==> src/rtl/alu_sequencer.sv <==
// Issue/collect front end for the combinational ALU.
// It drives the ALU operands from registers and captures the ALU result into a
// held response. SLL/SRL are executed locally, one bit per cycle.
module alu_sequencer #(
  parameter int unsigned W_CPU    = 32,
  parameter int unsigned W_OPCODE = 4,
  parameter int unsigned W_SHAMT  = 5
) (
  input  logic                clk,
  input  logic                rst_n,
  input  logic                req_valid,
  output logic                req_ready,
  input  logic [W_OPCODE-1:0] req_op,
  input  logic [W_CPU-1:0]    req_a,
  input  logic [W_CPU-1:0]    req_b,
  input  logic [W_SHAMT-1:0]  req_shamt,
  output logic [W_OPCODE-1:0] alu_op,
  output logic [W_CPU-1:0]    alu_a,
  output logic [W_CPU-1:0]    alu_b,
  input  logic [W_CPU-1:0]    alu_r,
  input  logic                alu_overflow,
  input  logic                alu_zero,
  output logic                rsp_valid,
  input  logic                rsp_ready,
  output logic [W_CPU-1:0]    rsp_r,
  output logic                rsp_overflow,
  output logic                rsp_zero,
  output logic                rsp_err
);

  // Opcode encodings shared with the ALU
  localparam logic [W_OPCODE-1:0] OP_ADD  = W_OPCODE'(0);
  localparam logic [W_OPCODE-1:0] OP_SUB  = W_OPCODE'(1);
  localparam logic [W_OPCODE-1:0] OP_SLT  = W_OPCODE'(2);
  localparam logic [W_OPCODE-1:0] OP_SLL  = W_OPCODE'(3);
  localparam logic [W_OPCODE-1:0] OP_SRL  = W_OPCODE'(4);
  localparam logic [W_OPCODE-1:0] OP_AND  = W_OPCODE'(5);
  localparam logic [W_OPCODE-1:0] OP_NAND = W_OPCODE'(6);
  localparam logic [W_OPCODE-1:0] OP_OR   = W_OPCODE'(7);
  localparam logic [W_OPCODE-1:0] OP_NOR  = W_OPCODE'(8);
  localparam logic [W_OPCODE-1:0] OP_XOR  = W_OPCODE'(9);

  typedef enum logic [1:0] {
    S_IDLE  = 2'd0,
    S_EXEC  = 2'd1,
    S_SHIFT = 2'd2,
    S_HOLD  = 2'd3
  } state_t;

  state_t               state_q, state_d;
  logic                 shl_q, shl_d;
  logic [W_SHAMT-1:0]   cnt_q, cnt_d;
  logic [W_CPU-1:0]     acc_q, acc_d;
  logic [W_OPCODE-1:0]  alu_op_d;
  logic [W_CPU-1:0]     alu_a_d, alu_b_d;
  logic [W_CPU-1:0]     rsp_r_d;
  logic                 rsp_overflow_d, rsp_zero_d, rsp_err_d;
  logic                 op_legal_c, op_shift_c;

  // Classify the incoming opcode
  always_comb begin
    op_legal_c = 1'b0;
    op_shift_c = 1'b0;
    case (req_op)
      OP_ADD, OP_SUB, OP_SLT, OP_AND, OP_NAND,
      OP_OR, OP_NOR, OP_XOR: op_legal_c = 1'b1;
      OP_SLL, OP_SRL: begin
        op_legal_c = 1'b1;
        op_shift_c = 1'b1;
      end
      default: op_legal_c = 1'b0;
    endcase
  end

  // Next-state and datapath updates
  always_comb begin
    state_d        = state_q;
    shl_d          = shl_q;
    cnt_d          = cnt_q;
    acc_d          = acc_q;
    alu_op_d       = alu_op;
    alu_a_d        = alu_a;
    alu_b_d        = alu_b;
    rsp_r_d        = rsp_r;
    rsp_overflow_d = rsp_overflow;
    rsp_zero_d     = rsp_zero;
    rsp_err_d      = rsp_err;
    case (state_q)
      S_IDLE: begin
        if (req_valid) begin
          if (!op_legal_c) begin
            // Unsupported opcode: answer immediately, the ALU is left untouched
            state_d        = S_HOLD;
            rsp_r_d        = '0;
            rsp_overflow_d = 1'b0;
            rsp_zero_d     = 1'b1;
            rsp_err_d      = 1'b1;
          end else if (op_shift_c) begin
            state_d = S_SHIFT;
            acc_d   = req_a;
            cnt_d   = req_shamt;
            shl_d   = (req_op == OP_SLL);
          end else begin
            state_d  = S_EXEC;
            alu_op_d = req_op;
            alu_a_d  = req_a;
            alu_b_d  = req_b;
          end
        end
      end
      S_EXEC: begin
        state_d        = S_HOLD;
        rsp_r_d        = alu_r;
        rsp_overflow_d = alu_overflow;
        rsp_zero_d     = alu_zero;
        rsp_err_d      = 1'b0;
      end
      S_SHIFT: begin
        if (cnt_q != '0) begin
          acc_d = shl_q ? (acc_q << 1) : (acc_q >> 1);
          cnt_d = cnt_q - W_SHAMT'(1);
        end else begin
          state_d        = S_HOLD;
          rsp_r_d        = acc_q;
          rsp_overflow_d = 1'b0;
          rsp_zero_d     = (acc_q == '0);
          rsp_err_d      = 1'b0;
        end
      end
      S_HOLD: begin
        if (rsp_ready) state_d = S_IDLE;
      end
      default: state_d = S_IDLE;
    endcase
  end

  // State, datapath and handshake registers
  always_ff @(posedge clk or negedge rst_n) begin
    if (!rst_n) begin
      state_q      <= S_IDLE;
      shl_q        <= 1'b0;
      cnt_q        <= '0;
      acc_q        <= '0;
      alu_op       <= '0;
      alu_a        <= '0;
      alu_b        <= '0;
      rsp_r        <= '0;
      rsp_overflow <= 1'b0;
      rsp_zero     <= 1'b0;
      rsp_err      <= 1'b0;
      rsp_valid    <= 1'b0;
      req_ready    <= 1'b1;
    end else begin
      state_q      <= state_d;
      shl_q        <= shl_d;
      cnt_q        <= cnt_d;
      acc_q        <= acc_d;
      alu_op       <= alu_op_d;
      alu_a        <= alu_a_d;
      alu_b        <= alu_b_d;
      rsp_r        <= rsp_r_d;
      rsp_overflow <= rsp_overflow_d;
      rsp_zero     <= rsp_zero_d;
      rsp_err      <= rsp_err_d;
      rsp_valid    <= (state_d == S_HOLD);
      req_ready    <= (state_d == S_IDLE);
    end
  end

endmodule

==> config.mk <==
export PLATFORM = ihp-sg13g2
export DESIGN_NAME = alu_sequencer
export DESIGN_NICKNAME = d
export VERILOG_FILES = /design/src/rtl/alu_sequencer.sv
export SDC_FILE = /design/constraint.sdc
export NUM_CORES = 1
export LEC_CHECK = 0
export BUFFER_PORTS_ARGS = -buffer_cell sg13g2_buf_2
export CAP_MARGIN = 10
export CORE_AREA = 25 25 177 180
export CTS_BUF_LIST = sg13g2_buf_8
export CTS_CLUSTER_SIZE = 8
export DETAILED_ROUTE_END_ITERATION = 10
export DIE_AREA = 0 0 202 205
export PLACE_DENSITY_LB_ADDON = 0.15
export SLEW_MARGIN = 20
export SYNTH_ARGS = -nofsm -noshare
export SYNTH_HDL_FRONTEND = slang
export SYNTH_SLANG_ARGS = --single-unit
==> constraint.sdc <==
create_clock -name clk -period 1.8 [get_ports clk]
set_clock_uncertainty 0.2 [all_clocks]
set_input_delay 0.18 -clock clk [delete_from_list [all_inputs] [get_ports clk]]
set_output_delay 0.18 -clock clk [all_outputs]
set_load 0.05 [all_outputs]
=== After elaboration in Yosys (flattened, before gate mapping) ===
Cells that the tools add are included.

* Bits in registers: 145
* Input bits: 111
* Output and inout port bits: 105
* Word-level logic and storage cells: 79

* $add $sub $neg: 1
* Equality and inequality tests: 19
* Multiplexer cells: 32
* Bitwise logic cells: 1
* Reductions and logical operators: 13

{| class="wikitable"
|+ Operators by type and width
! operator !! count
|-
| $mux 32 || 8
|-
| $pmux 32 s3 || 1
|-
| $pmux 32 s2 || 1
|-
| $logic_not 32->1 || 1
|-
| $mux 5 || 4
|-
| $eq 4x3->1 const B || 4
|-
| $ne 2x2->1 const B || 6
|-
| $reduce_and 4->1 || 3
|-
| $mux 2 || 5
|-
| $pmux 5 s2 || 1
|-
| $reduce_or 10->1 || 1
|-
| $pmux 1 s3 || 3
|-
| $eq 4x2->1 const B || 2
|-
| $eq 4x4->1 const B || 2
|-
| $mux 1 || 8
|-
| $pmux 2 s4 || 1
|-
| $eq 2x2->1 const B || 3
|-
| $reduce_and 5->1 || 1
|-
| $reduce_bool 5->1 || 1
|-
| $sub 5x1->5 const B || 1
|-
| $eq 4x1->1 const B || 1
|-
| $logic_not 2->1 || 2
|-
| $logic_not 4->1 || 1
|-
| $reduce_bool 3->1 || 1
|-
| 4 further kinds || 4
|}

=== Logic depth before layout (Yosys ltp) ===
Gate-level depths: netlist (run 1).

* Depth in word-level cells: 8
* Gate-level depth with buffers: 9
* Depth with buffers taken out: 5

=== Least setup slack after synthesis (run 1) ===
OpenSTA, ideal clock, no wires.

* Kind: reg-to-reg
* Start point: register cnt_q[0]
* End point: register acc_q[30]
* Setup time: 0.122 ns
* Arrival time: 0.973 ns
* Required time: 1.478 ns
* Slack: 0.505 ns
* Stages on the path, launching flop included: 7
* Path buffers: 1
* Period minus slack after synthesis: 1.295 ns
* Path through: dfrbpq_1 > or3_1 > nor2_2 > inv_2 > a21oi_2 > buf_8 > mux2_1

* Longest elaborated chain between the ends: 3

{| class="wikitable"
|+ Ends and longest elaborated chain
! item !! RTL line !! source
|-
| start: declaration || 52 || <nowiki>logic [W_SHAMT-1:0] cnt_q, cnt_d;</nowiki>
|-
| start signal: assignment || 156 || <nowiki>cnt_q <= cnt_d;</nowiki>
|-
| $reduce_bool 5->1 || 119 || <nowiki>if (cnt_q != '0) begin</nowiki>
|-
| $ne 2x2->1 (no source line) || -- ||
|-
| $reduce_and 5->1 (no source line) || -- ||
|-
| end signal: assignment || 143 || <nowiki>acc_q <= '0;</nowiki>
|-
| end signal: assignment || 157 || <nowiki>acc_q <= acc_d;</nowiki>
|-
| end: declaration || 53 || <nowiki>logic [W_CPU-1:0] acc_q, acc_d;</nowiki>
|}

No other way between the ends.
A chain may end at the register's enable or synchronous reset.

=== Final worst setup path (run 1) ===
* Start point: input req_op[1]
* End point: register cnt_q[2]

* Longest elaborated chain between the ends: 5
* Elaborated cells between the ends (all ways): 17
* Those cells by class: 11 x eq/ne; 2 x mux; 4 x reduce/logical

{| class="wikitable"
|+ Ends and longest elaborated chain
! item !! RTL line !! source
|-
| start: declaration || 13 || <nowiki>input logic [W_OPCODE-1:0] req_op,</nowiki>
|-
| $eq 4x2->1 (tied with other cells) || 64 || <nowiki>case (req_op)</nowiki>
|-
| $reduce_or 10->1 (no source line) / $reduce_or 2->1 (equally long branches) || -- ||
|-
| $mux 1 || 64 ||
|-
| $ne 2x2->1 (no source line) || -- ||
|-
| $reduce_and 5->1 (no source line) * || -- ||
|}

Mark *: on every way between the ends. The rest lies on a longest branch, timed or not.

==> results.cfg, run 1 <==
[status]
status = finished, violations left
violations = fanout limit

[synth]
synth_area_per_cell_um2 = 20.2
syn_nets = 714
yosys-top-cells-area = dfrbpq_1 (58%), mux2_1 (15%), o21ai_1 (5.6%), nand2_1 (4.0%), a22oi_1 (3.2%)
synth.distinct_cells = 31
synth_commonest_cells = dfrbpq_1 (145), mux2_1 (101), o21ai_1 (75)
syn_inst = 603
synth_seq_cells = 145
synth_area_mm2 = 0.0122
synth_top_cell_area_share = 0.583
yosysMostFrequentCell = dfrbpq_1
synth_ff_type = dfrbpq_1
ys_seq_area_frac = 0.583
yosysWarningCount = 1
yosys.area.top_type = dfrbpq_1

[clock_network]
clock_path_buffers = 3
clock_latency_ns = 0.30
cts_tree = done
cts_buffers = 49
clk_pin_slew_ns = 0.02
cts_resized = 0
htreeDepth = 5
root_buffer = buf_8
postCtsSetupBuffers = 0
clkSinkCount = 145

[setup_path]
startpoint_type = primary input
worstReg2RegStart = state_q[1]
worst_r2r_endpoint = rsp_r[17]
worstSetupPathType = in -> reg
cp_data_required_time_ns = 1.76
cp_max_fo = 7
r2r_cells = 6
worstPathArrival_ns = 1.62
cp-end-kind = flip-flop
endpoint = cnt_q[2]
crit_start = req_op[1]
r2r_setup_slack_ns = 0.25

[global_routing]
grt_overflow = 0
grt_start_max_net_pins = 17
grt_pass1_wl_mm = 48.4
grt_util_all_layers = 0.103
first_global_vias = 6425
antenna_found_initial = 0

[detailed_routing]
dr.pass1.iters = 4
drt_iter0_markers = 395
postRouteWirelength_mm = 32.5
avgViaCountPerCell = 5.93
via_count = 6185
drc_errors = 0
antenna_left = 0
post_drt_wl_per_cell_um = 31.2

[final_layout]
stdcell_count = 1043
drive_above_1_share = 0.271
stdcell_area_mm2 = 0.0175
diodes = 0
fill_cells = 899
final_nets = 1141
syn_to_final_growth_pct = 43.5
final_util = 0.765
regArea_mm2 = 0.00710
multi_input_area_mm2 = 0.00455

[floorplan]
tap-cell-count = 0
io-pin-count = 216
coreArea_mm2 = 0.0229
die_h_um = 205
dieWidth_um = 202
num_rows = 40
die-area_mm2 = 0.0414
start_util = 0.533

[timing]
finalCriticalPeriod_ns = 1.66
fin_tns_setup_ns = 0
maxSlewHeadroom = 0.901
grt_setup_unrepaired = no
slew_violations = 0
drv_fanout = 1
setup_viol = 0
worst_pin_slew_ns = 0.249
timing.final.ws_setup_ns = 0.136
hold_viol = 0
hold_slack_ns = 0.0801
fin_crit_sh = 0.925
clock.fmax_mhz = 601

[place]
dp_slack_ns = 0.231
postPlaceCellArea_mm2 = 0.0144
portBuffers = 215
dp_hpwl_mm = 23.8
dp_cells = 866
place_congestion = 0.606

[power_and_ir_drop]
p_per_area_mw_per_mm2 = 891
p_leak_nw = 502
power.total_mw = 15.6
ir_drop_uv = 18900

[flow_run]
drv_cap = 0

[hold_path]
worstHoldPathType = reg -> reg
==> worst max-delay path, stage by stage <==
cell	delay (ns)
dlygate4sd3_1	0.37
buf_2	0.10
nand2b_1	0.10
mux2_1	0.16
nor3_2	0.13
buf_1	0.16
buf_1	0.16
a21oi_1	0.11
a221oi_1	0.14
==> worst min path at each step <==
stage	from	end	depth (start not counted)
detailed placement	rsp_r[8]	rsp_r[8]	2
CTS	rsp_r[8]	rsp_r[8]	2
global placement	rsp_r[6]	rsp_r[6]	2
global route	rsp_r[26]	rsp_r[26]	2
floorplan	rst_n	acc_q[0]	0
finish	rsp_r[26]	rsp_r[26]	2
==> placed cells by master, fill, tap and decap left out <==
| cell | Yosys | layout |
|---|---|---|
| buf_2 | 11 | 221 |
| dfrbpq_1 | 145 | 145 |
| dlygate4sd3_1 | 0 | 113 |
| mux2_1 | 101 | 101 |
| buf_1 | 22 | 82 |
| o21ai_1 | 75 | 75 |
| nand2_1 | 68 | 68 |
| buf_8 | 4 | 51 |
| a22oi_1 | 36 | 36 |
| a21oi_1 | 33 | 33 |
| and2_1 | 31 | 31 |
| inv_1 | 14 | 29 |
| nor2_1 | 11 | 11 |
| nor3_1 | 8 | 8 |
| nor4_1 | 8 | 8 |
| nand2b_1 | 4 | 4 |
| nand3_1 | 3 | 3 |
| nor2_2 | 3 | 3 |
| a221oi_1 | 3 | 3 |
| or2_1 | 2 | 2 |
| nor2b_1 | 2 | 2 |
| a21oi_2 | 2 | 2 |
| nand4_1 | 2 | 2 |
| buf_4 | 7 | 2 |
| or3_1 | 1 | 1 |
| nand2_2 | 1 | 1 |
| inv_2 | 1 | 1 |
| nor3_2 | 1 | 1 |
| nor4_2 | 1 | 1 |
| or4_1 | 1 | 1 |
| a21o_1 | 1 | 1 |
| nand3b_1 | 1 | 1 |
==> registers in the layout (all words and copies together), names as in the netlist, 2 cells and up <==
| name | cells |
|---|---|
| rsp_r | 32 |
| alu_b | 32 |
| alu_a | 32 |
| cnt_q | 5 |
| acc_q | 32 |
| alu_op | 4 |
| state_q | 2 |
==> power by group <==
group / switching (mW) / internal (mW) / total (mW)
Clock: 1.05 / 2.01 / 3.06
Combinational: 3.31 / 2.17 / 5.48
Sequential: 0.703 / 6.34 / 7.05
==> repair_timing <==
item | in CTS | in global routing
setup endpoints to repair | 0 | 0
endpoints found under the hold margin | 147 | 0
hold buffers | 113 | 0
==> cells by family after synthesis <==
kind of cell | Yosys count | synth area share
buffers and inverters | 59 | 0.0442
AOI/OAI and AO/OA | 150 | 0.119
muxes | 101 | 0.150
and+or+nand+nor | 148 | 0.103
DFF | 145 | 0.583
==> routing by layer <==
layer   wire, um  vias to the layer above  GRT usage
Metal4       901                        0   0.000637
Metal1         -                     3127          -
Metal5         0                        -          0
Metal2     18100                     2920      0.272
Metal3     13500                      138      0.153
==> cell type report <==
cell class              instances  area share
clock inverters                15     0.00467
flip-flops and latches        145       0.406
repair buffers                420       0.258
clock buffers                  49      0.0661
inverters                      15     0.00477
multi-input cells             399       0.260
No activity file was read; power rests on OpenSTA's default activity.
==> run 2, diff against run 1 <==
- CORE_AREA: 25 25 177 180 -> 25 25 153 207
- DIE_AREA: 0 0 202 205 -> 0 0 178 232
- SLEW_MARGIN: 20 -> 10
==> run 2 against run 1 <==
Hold slack got worse by 0.0028 ns. First-iteration DRC count fell by 18%. Critical endpoint is now shl_q. Non-clock buffer count rose by 2. The run still ends with fanout limit unresolved. Largest power group unchanged.
==> results.cfg, run 2 (synthesis results as in run 1) <==
[status]
status = finished, violations left
violations = fanout limit

[setup_path]
cp-end-kind = flip-flop
startpoint_type = primary input
critPathSlowestCell = dlygate4sd3_1
cp_top_family = buffers and inverters
worstPathArrival_ns = 1.75
cp_data_required_time_ns = 1.78
cpMostUsedCell = dlygate4sd3_1
crit_buf_inv = 4
r2r_setup_slack_ns = 0.08
critPathMaxStageDelay_ns = 0.38
cp_max_fo = 6
cp_cell_sequence = dlygate4sd3_1, buf_2, nand2b_1, nor3_2, o21ai_1, dlygate4sd3_1, o21ai_1, dlygate4sd3_1
worstSetupPathType = in -> reg

[floorplan]
dieWidth_um = 178
coreArea_mm2 = 0.0226
tap-cell-count = 0
start_util = 0.539
io-pin-count = 216
die_h_um = 232
num_rows = 47
die-area_mm2 = 0.0413

[timing]
finalCriticalPeriod_ns = 1.77
grt_setup_unrepaired = no
setup_viol = 0
drv_fanout = 1
hold_viol = 0
maxSlewHeadroom = 0.901
slew_violations = 0
worst_pin_slew_ns = 0.249
fin_tns_setup_ns = 0
fin_crit_sh = 0.982
clock.fmax_mhz = 566
hold_slack_ns = 0.0773

[power_and_ir_drop]
p_per_area_mw_per_mm2 = 894
ir_drop_uv = 20900
internal-power_mw = 10.5
combPwrFrac = 0.350
sw_frac_of_total = 0.329
p_leak_nw = 492
power_frac_clock = 0.195
p_switching_mw = 5.16
pwr-share-seq = 0.456

[final_layout]
syn_to_final_growth_pct = 43.9
layout_commonest_cell = buf_2
diodes = 0
regArea_mm2 = 0.00711
final_cell_mix = buf_2 (225), dfrbpq_1 (144), dlygate4sd3_1 (112), mux2_1 (101), buf_1 (80)
multi_input_area_mm2 = 0.00455
drive_above_1_share = 0.278
final_nets = 1143
fill_cells = 847

[global_routing]
grt_util_all_layers = 0.108
grt_pass1_wl_mm = 49.6
antenna_found_initial = 0
first_global_vias = 6507
grt_overflow = 0
grt_start_max_net_pins = 17

[place]
place_congestion = 0.611
portBuffers = 215
dp_hpwl_mm = 24.8

[clock_network]
clock_path_buffers = 3
htreeDepth = 5
clkSinkCount = 145
cts_tree = done
clk_pin_slew_ns = 0.03
clock_latency_ns = 0.30
cts_buffers = 49
root_buffer = buf_8

[detailed_routing]
avgViaCountPerCell = 6.07
postRouteWirelength_mm = 33.5
via_count = 6348
drt_iter0_markers = 322
drc_errors = 0
dr.pass1.iters = 5
antenna_left = 0
post_drt_wl_per_cell_um = 32.0

[hold_path]
worstHoldPathType = in -> async

[flow_run]
drv_cap = 0
run 2: cell types whose count changed in the layout (fill, tap and decap cells not counted), sizes merged:
cell         delta
buf             +3
dlygate4sd3     -1
run 2: final cells by class:
cell class / instances / share of cell area
Multi-Input combinational cell: 399 / 0.260
Inverter: 15 / 0.00476
Clock buffer: 49 / 0.0659
Clock inverter: 15 / 0.00466
Timing Repair Buffer: 422 / 0.260
Sequential cell: 145 / 0.405
run 2: stage by stage:
step / cells / area (um^2) / setup WS [ns] / power (mW) / util
2_1_floorplan: 603 / 12200 / 0.505 / 10.7 / -
3_3_place_gp: 869 / 14500 / 0.277 / 12.3 / 0.640
3_5_place_dp: 869 / 14500 / 0.215 / 12.4 / 0.640
4_1_cts: 1045 / 17500 / 0.0326 / 15.7 / 0.776
5_1_grt: 1045 / 17500 / 0.0120 / 16.3 / 0.776
6_report: 1045 / 17500 / 0.0329 / 15.7 / 0.776
run 2: path summary, 6_finish.rpt:
| check | startpoint | to | depth (start not counted) |
|---|---|---|---|
| setup / recovery | req_op[2] | shl_q | 8 |
| hold reg to reg | rsp_r[0] | rsp_r[0] | 2 |
| hold / removal | rst_n | cnt_q[2] | 2 |
| min in group clk | rsp_r[0] | rsp_r[0] | 2 |
| max in group asynchronous | rst_n | acc_q[3] | 3 |
| setup reg to reg | state_q[1] | shl_q | 7 |
run 2: worst register-to-register path, stage by stage, from the launching register on:
cell,delay (ns)
dfrbpq_1,0.22
nor2_2,0.10
nand2_2,0.13
nor3_2,0.10
o21ai_1,0.07
dlygate4sd3_1,0.38
o21ai_1,0.04
dlygate4sd3_1,0.37
run 2: what timing repair did:
action,CTS,global route
setup buffers,0,0
hold buffers,112,0
resized for setup,0,2
endpoints found under the hold margin,140,0
endpoints found under the setup margin,0,1
run 2: layer usage:
layer	wire length, um	GRT usage
Metal4	1850	0.00763
Metal5	10	0
Metal3	13200	0.150
Metal2	18400	0.289
run 2: power groups by stage:
stage | Sequential [mW] | Combinational, mW | Clock, mW
detailed placement | 7.16 | 5.28 | 0
CTS | 7.14 | 5.45 | 3.06
floorplan | 8.38 | 2.31 | 0
finish | 7.14 | 5.48 | 3.05
global route | 7.28 | 5.82 | 3.23
global placement | 7.11 | 5.18 | 0
==> run 3, diff against run 2 <==
- SETUP_SLACK_MARGIN: default -> 0.1
==> run 3 against run 2 <==
Non-clock buffer count shrank 1. Critical path depth grew 1. Hold slack gained 0.0082 ns. Global-route usage unchanged. Die area stayed put. Combinational power about the same. Largest power group unchanged. The run still ends with fanout limit unresolved. Cell count barely moved. Core utilization shrank 0.10 points. Via count about the same. Routed wire length decreased by 0.15%.
==> results.cfg, run 3 (synthesis results as in run 1) <==
[clock_network]
clock_path_buffers = 3
clock_latency_ns = 0.30
root_buffer = buf_8
cts_tree = done
postCtsSetupBuffers = 0
clkSinkCount = 145
clk_pin_slew_ns = 0.03
htreeDepth = 5
cts_buffers = 49

[power_and_ir_drop]
p_switching_mw = 5.16
sw_frac_of_total = 0.329
power.total_mw = 15.7
p_per_area_mw_per_mm2 = 895
pwr-share-seq = 0.456
ir_drop_uv = 20900
combPwrFrac = 0.349
power_frac_clock = 0.195
internal-power_mw = 10.5
p_leak_nw = 494

[final_layout]
fill_cells = 848
final_cell_mix = buf_2 (226), dfrbpq_1 (145), dlygate4sd3_1 (111), mux2_1 (101), buf_1 (79)
regArea_mm2 = 0.00710
syn_to_final_growth_pct = 43.7
diodes = 0
stdcell_area_mm2 = 0.0175
drive_above_1_share = 0.277
multi_input_area_mm2 = 0.00455
final_util = 0.775
stdcell_count = 1044
final_nets = 1142
layout_commonest_cell = buf_2

[setup_path]
r2r_setup_slack_ns = 0.18
cp_top_family = buffers and inverters
cp-end-kind = flip-flop
critPathSlowestCell = dlygate4sd3_1
cpMostUsedCell = mux2_1
critPathMaxStageDelay_ns = 0.37
cp_data_required_time_ns = 1.78
cp_cell_sequence = dlygate4sd3_1, buf_2, nand2b_1, mux2_1, nor3_2, a21oi_2, buf_8, buf_1, mux2_1
worstSetupPathType = in -> reg
cp_max_fo = 8
crit_buf_inv = 4
worstPathArrival_ns = 1.65
startpoint_type = primary input

[detailed_routing]
post_drt_wl_per_cell_um = 32.0
wl_metal3_mm = 13.2
avgViaCountPerCell = 6.08
antenna_left = 0
drt_iter0_markers = 337
wl_metal4_mm = 1.74
dr.pass1.iters = 5
metal2_length_mm = 18.4
via_count = 6349
drc_errors = 0
postRouteWirelength_mm = 33.4
top_layer = Metal5

[place]
portBuffers = 215
postPlaceCellArea_mm2 = 0.0145
dp_slack_ns = 0.215
dp_hpwl_mm = 24.8
place_congestion = 0.611
dp_cells = 869

[timing]
worst_pin_slew_ns = 0.254
hold_viol = 0
fin_tns_setup_ns = 0
slew_violations = 0
fin_crit_sh = 0.927
finalCriticalPeriod_ns = 1.67
clock.fmax_mhz = 599
hold_slack_ns = 0.0854
maxSlewHeadroom = 0.899
drv_fanout = 1
timing.final.ws_setup_ns = 0.131
setup_viol = 0
grt_setup_unrepaired = no

[global_routing]
grt_overflow = 0
grt_util_all_layers = 0.108
first_global_vias = 6503
grt_start_max_net_pins = 17
grt_pass1_wl_mm = 49.6
antenna_found_initial = 0

[floorplan]
start_util = 0.539
die-area_mm2 = 0.0413
tap-cell-count = 0
die_h_um = 232
dieWidth_um = 178
coreArea_mm2 = 0.0226
num_rows = 47
io-pin-count = 216

[status]
status = finished, violations left
violations = fanout limit

[flow_run]
drv_cap = 0

[hold_path]
worstHoldPathType = in -> async
==> run 3: changes by cell type in the layout (fill, tap and decap cells not counted), sizes merged <==
cell         previous run  this run
dlygate4sd3           112       111
==> run 3: worst paths after layout <==
check | endpoint | cells after the start | startpoint
hold / removal | cnt_q[1] | 2 | rst_n
max in group asynchronous | acc_q[3] | 3 | rst_n
setup reg to reg | acc_q[30] | 7 | cnt_q[0]
min in group clk | rsp_r[0] | 2 | rsp_r[0]
hold reg to reg | rsp_r[0] | 2 | rsp_r[0]
setup / recovery | acc_q[30] | 9 | req_op[2]
==> run 3: metal layers <==
metal	GRT usage	vias up
Metal5	0	-
Metal4	0.00763	4
Metal3	0.150	225
Metal2	0.289	2991
Metal1	-	3129
==> run 3: what timing repair did <==
item / 4_1_cts / 5_1_grt
hold buffers: 111 / 0
setup endpoints to repair: 0 / 1
hold endpoints to repair: 140 / 0
resized for setup: 0 / 1
==> run 3: power by group through the flow <==
| stage | registers [mW] | clock network [mW] | logic, mW |
|---|---|---|---|
| finish | 7.14 | 3.05 | 5.47 |
| global route | 7.27 | 3.23 | 5.82 |
| CTS | 7.14 | 3.06 | 5.45 |
| detailed placement | 7.16 | 0 | 5.28 |
| global placement | 7.11 | 0 | 5.18 |
| floorplan | 8.38 | 0 | 2.31 |
==> run 3: layout make-up <==
| class | instances | share of cell area |
|---|---|---|
| Sequential cell | 145 | 0.406 |
| Multi-Input combinational cell | 399 | 0.260 |
| Timing Repair Buffer | 421 | 0.259 |
| Clock buffer | 49 | 0.0660 |
| Inverter | 15 | 0.00476 |
| Clock inverter | 15 | 0.00466 |
==> run 3: worst register-to-register path: stages (launching register included) <==
cell	delay (ns)
dfrbpq_1	0.22
or3_1	0.22
nor2_2	0.11
inv_2	0.06
a21oi_2	0.20
buf_8	0.15
buf_1	0.15
mux2_1	0.19
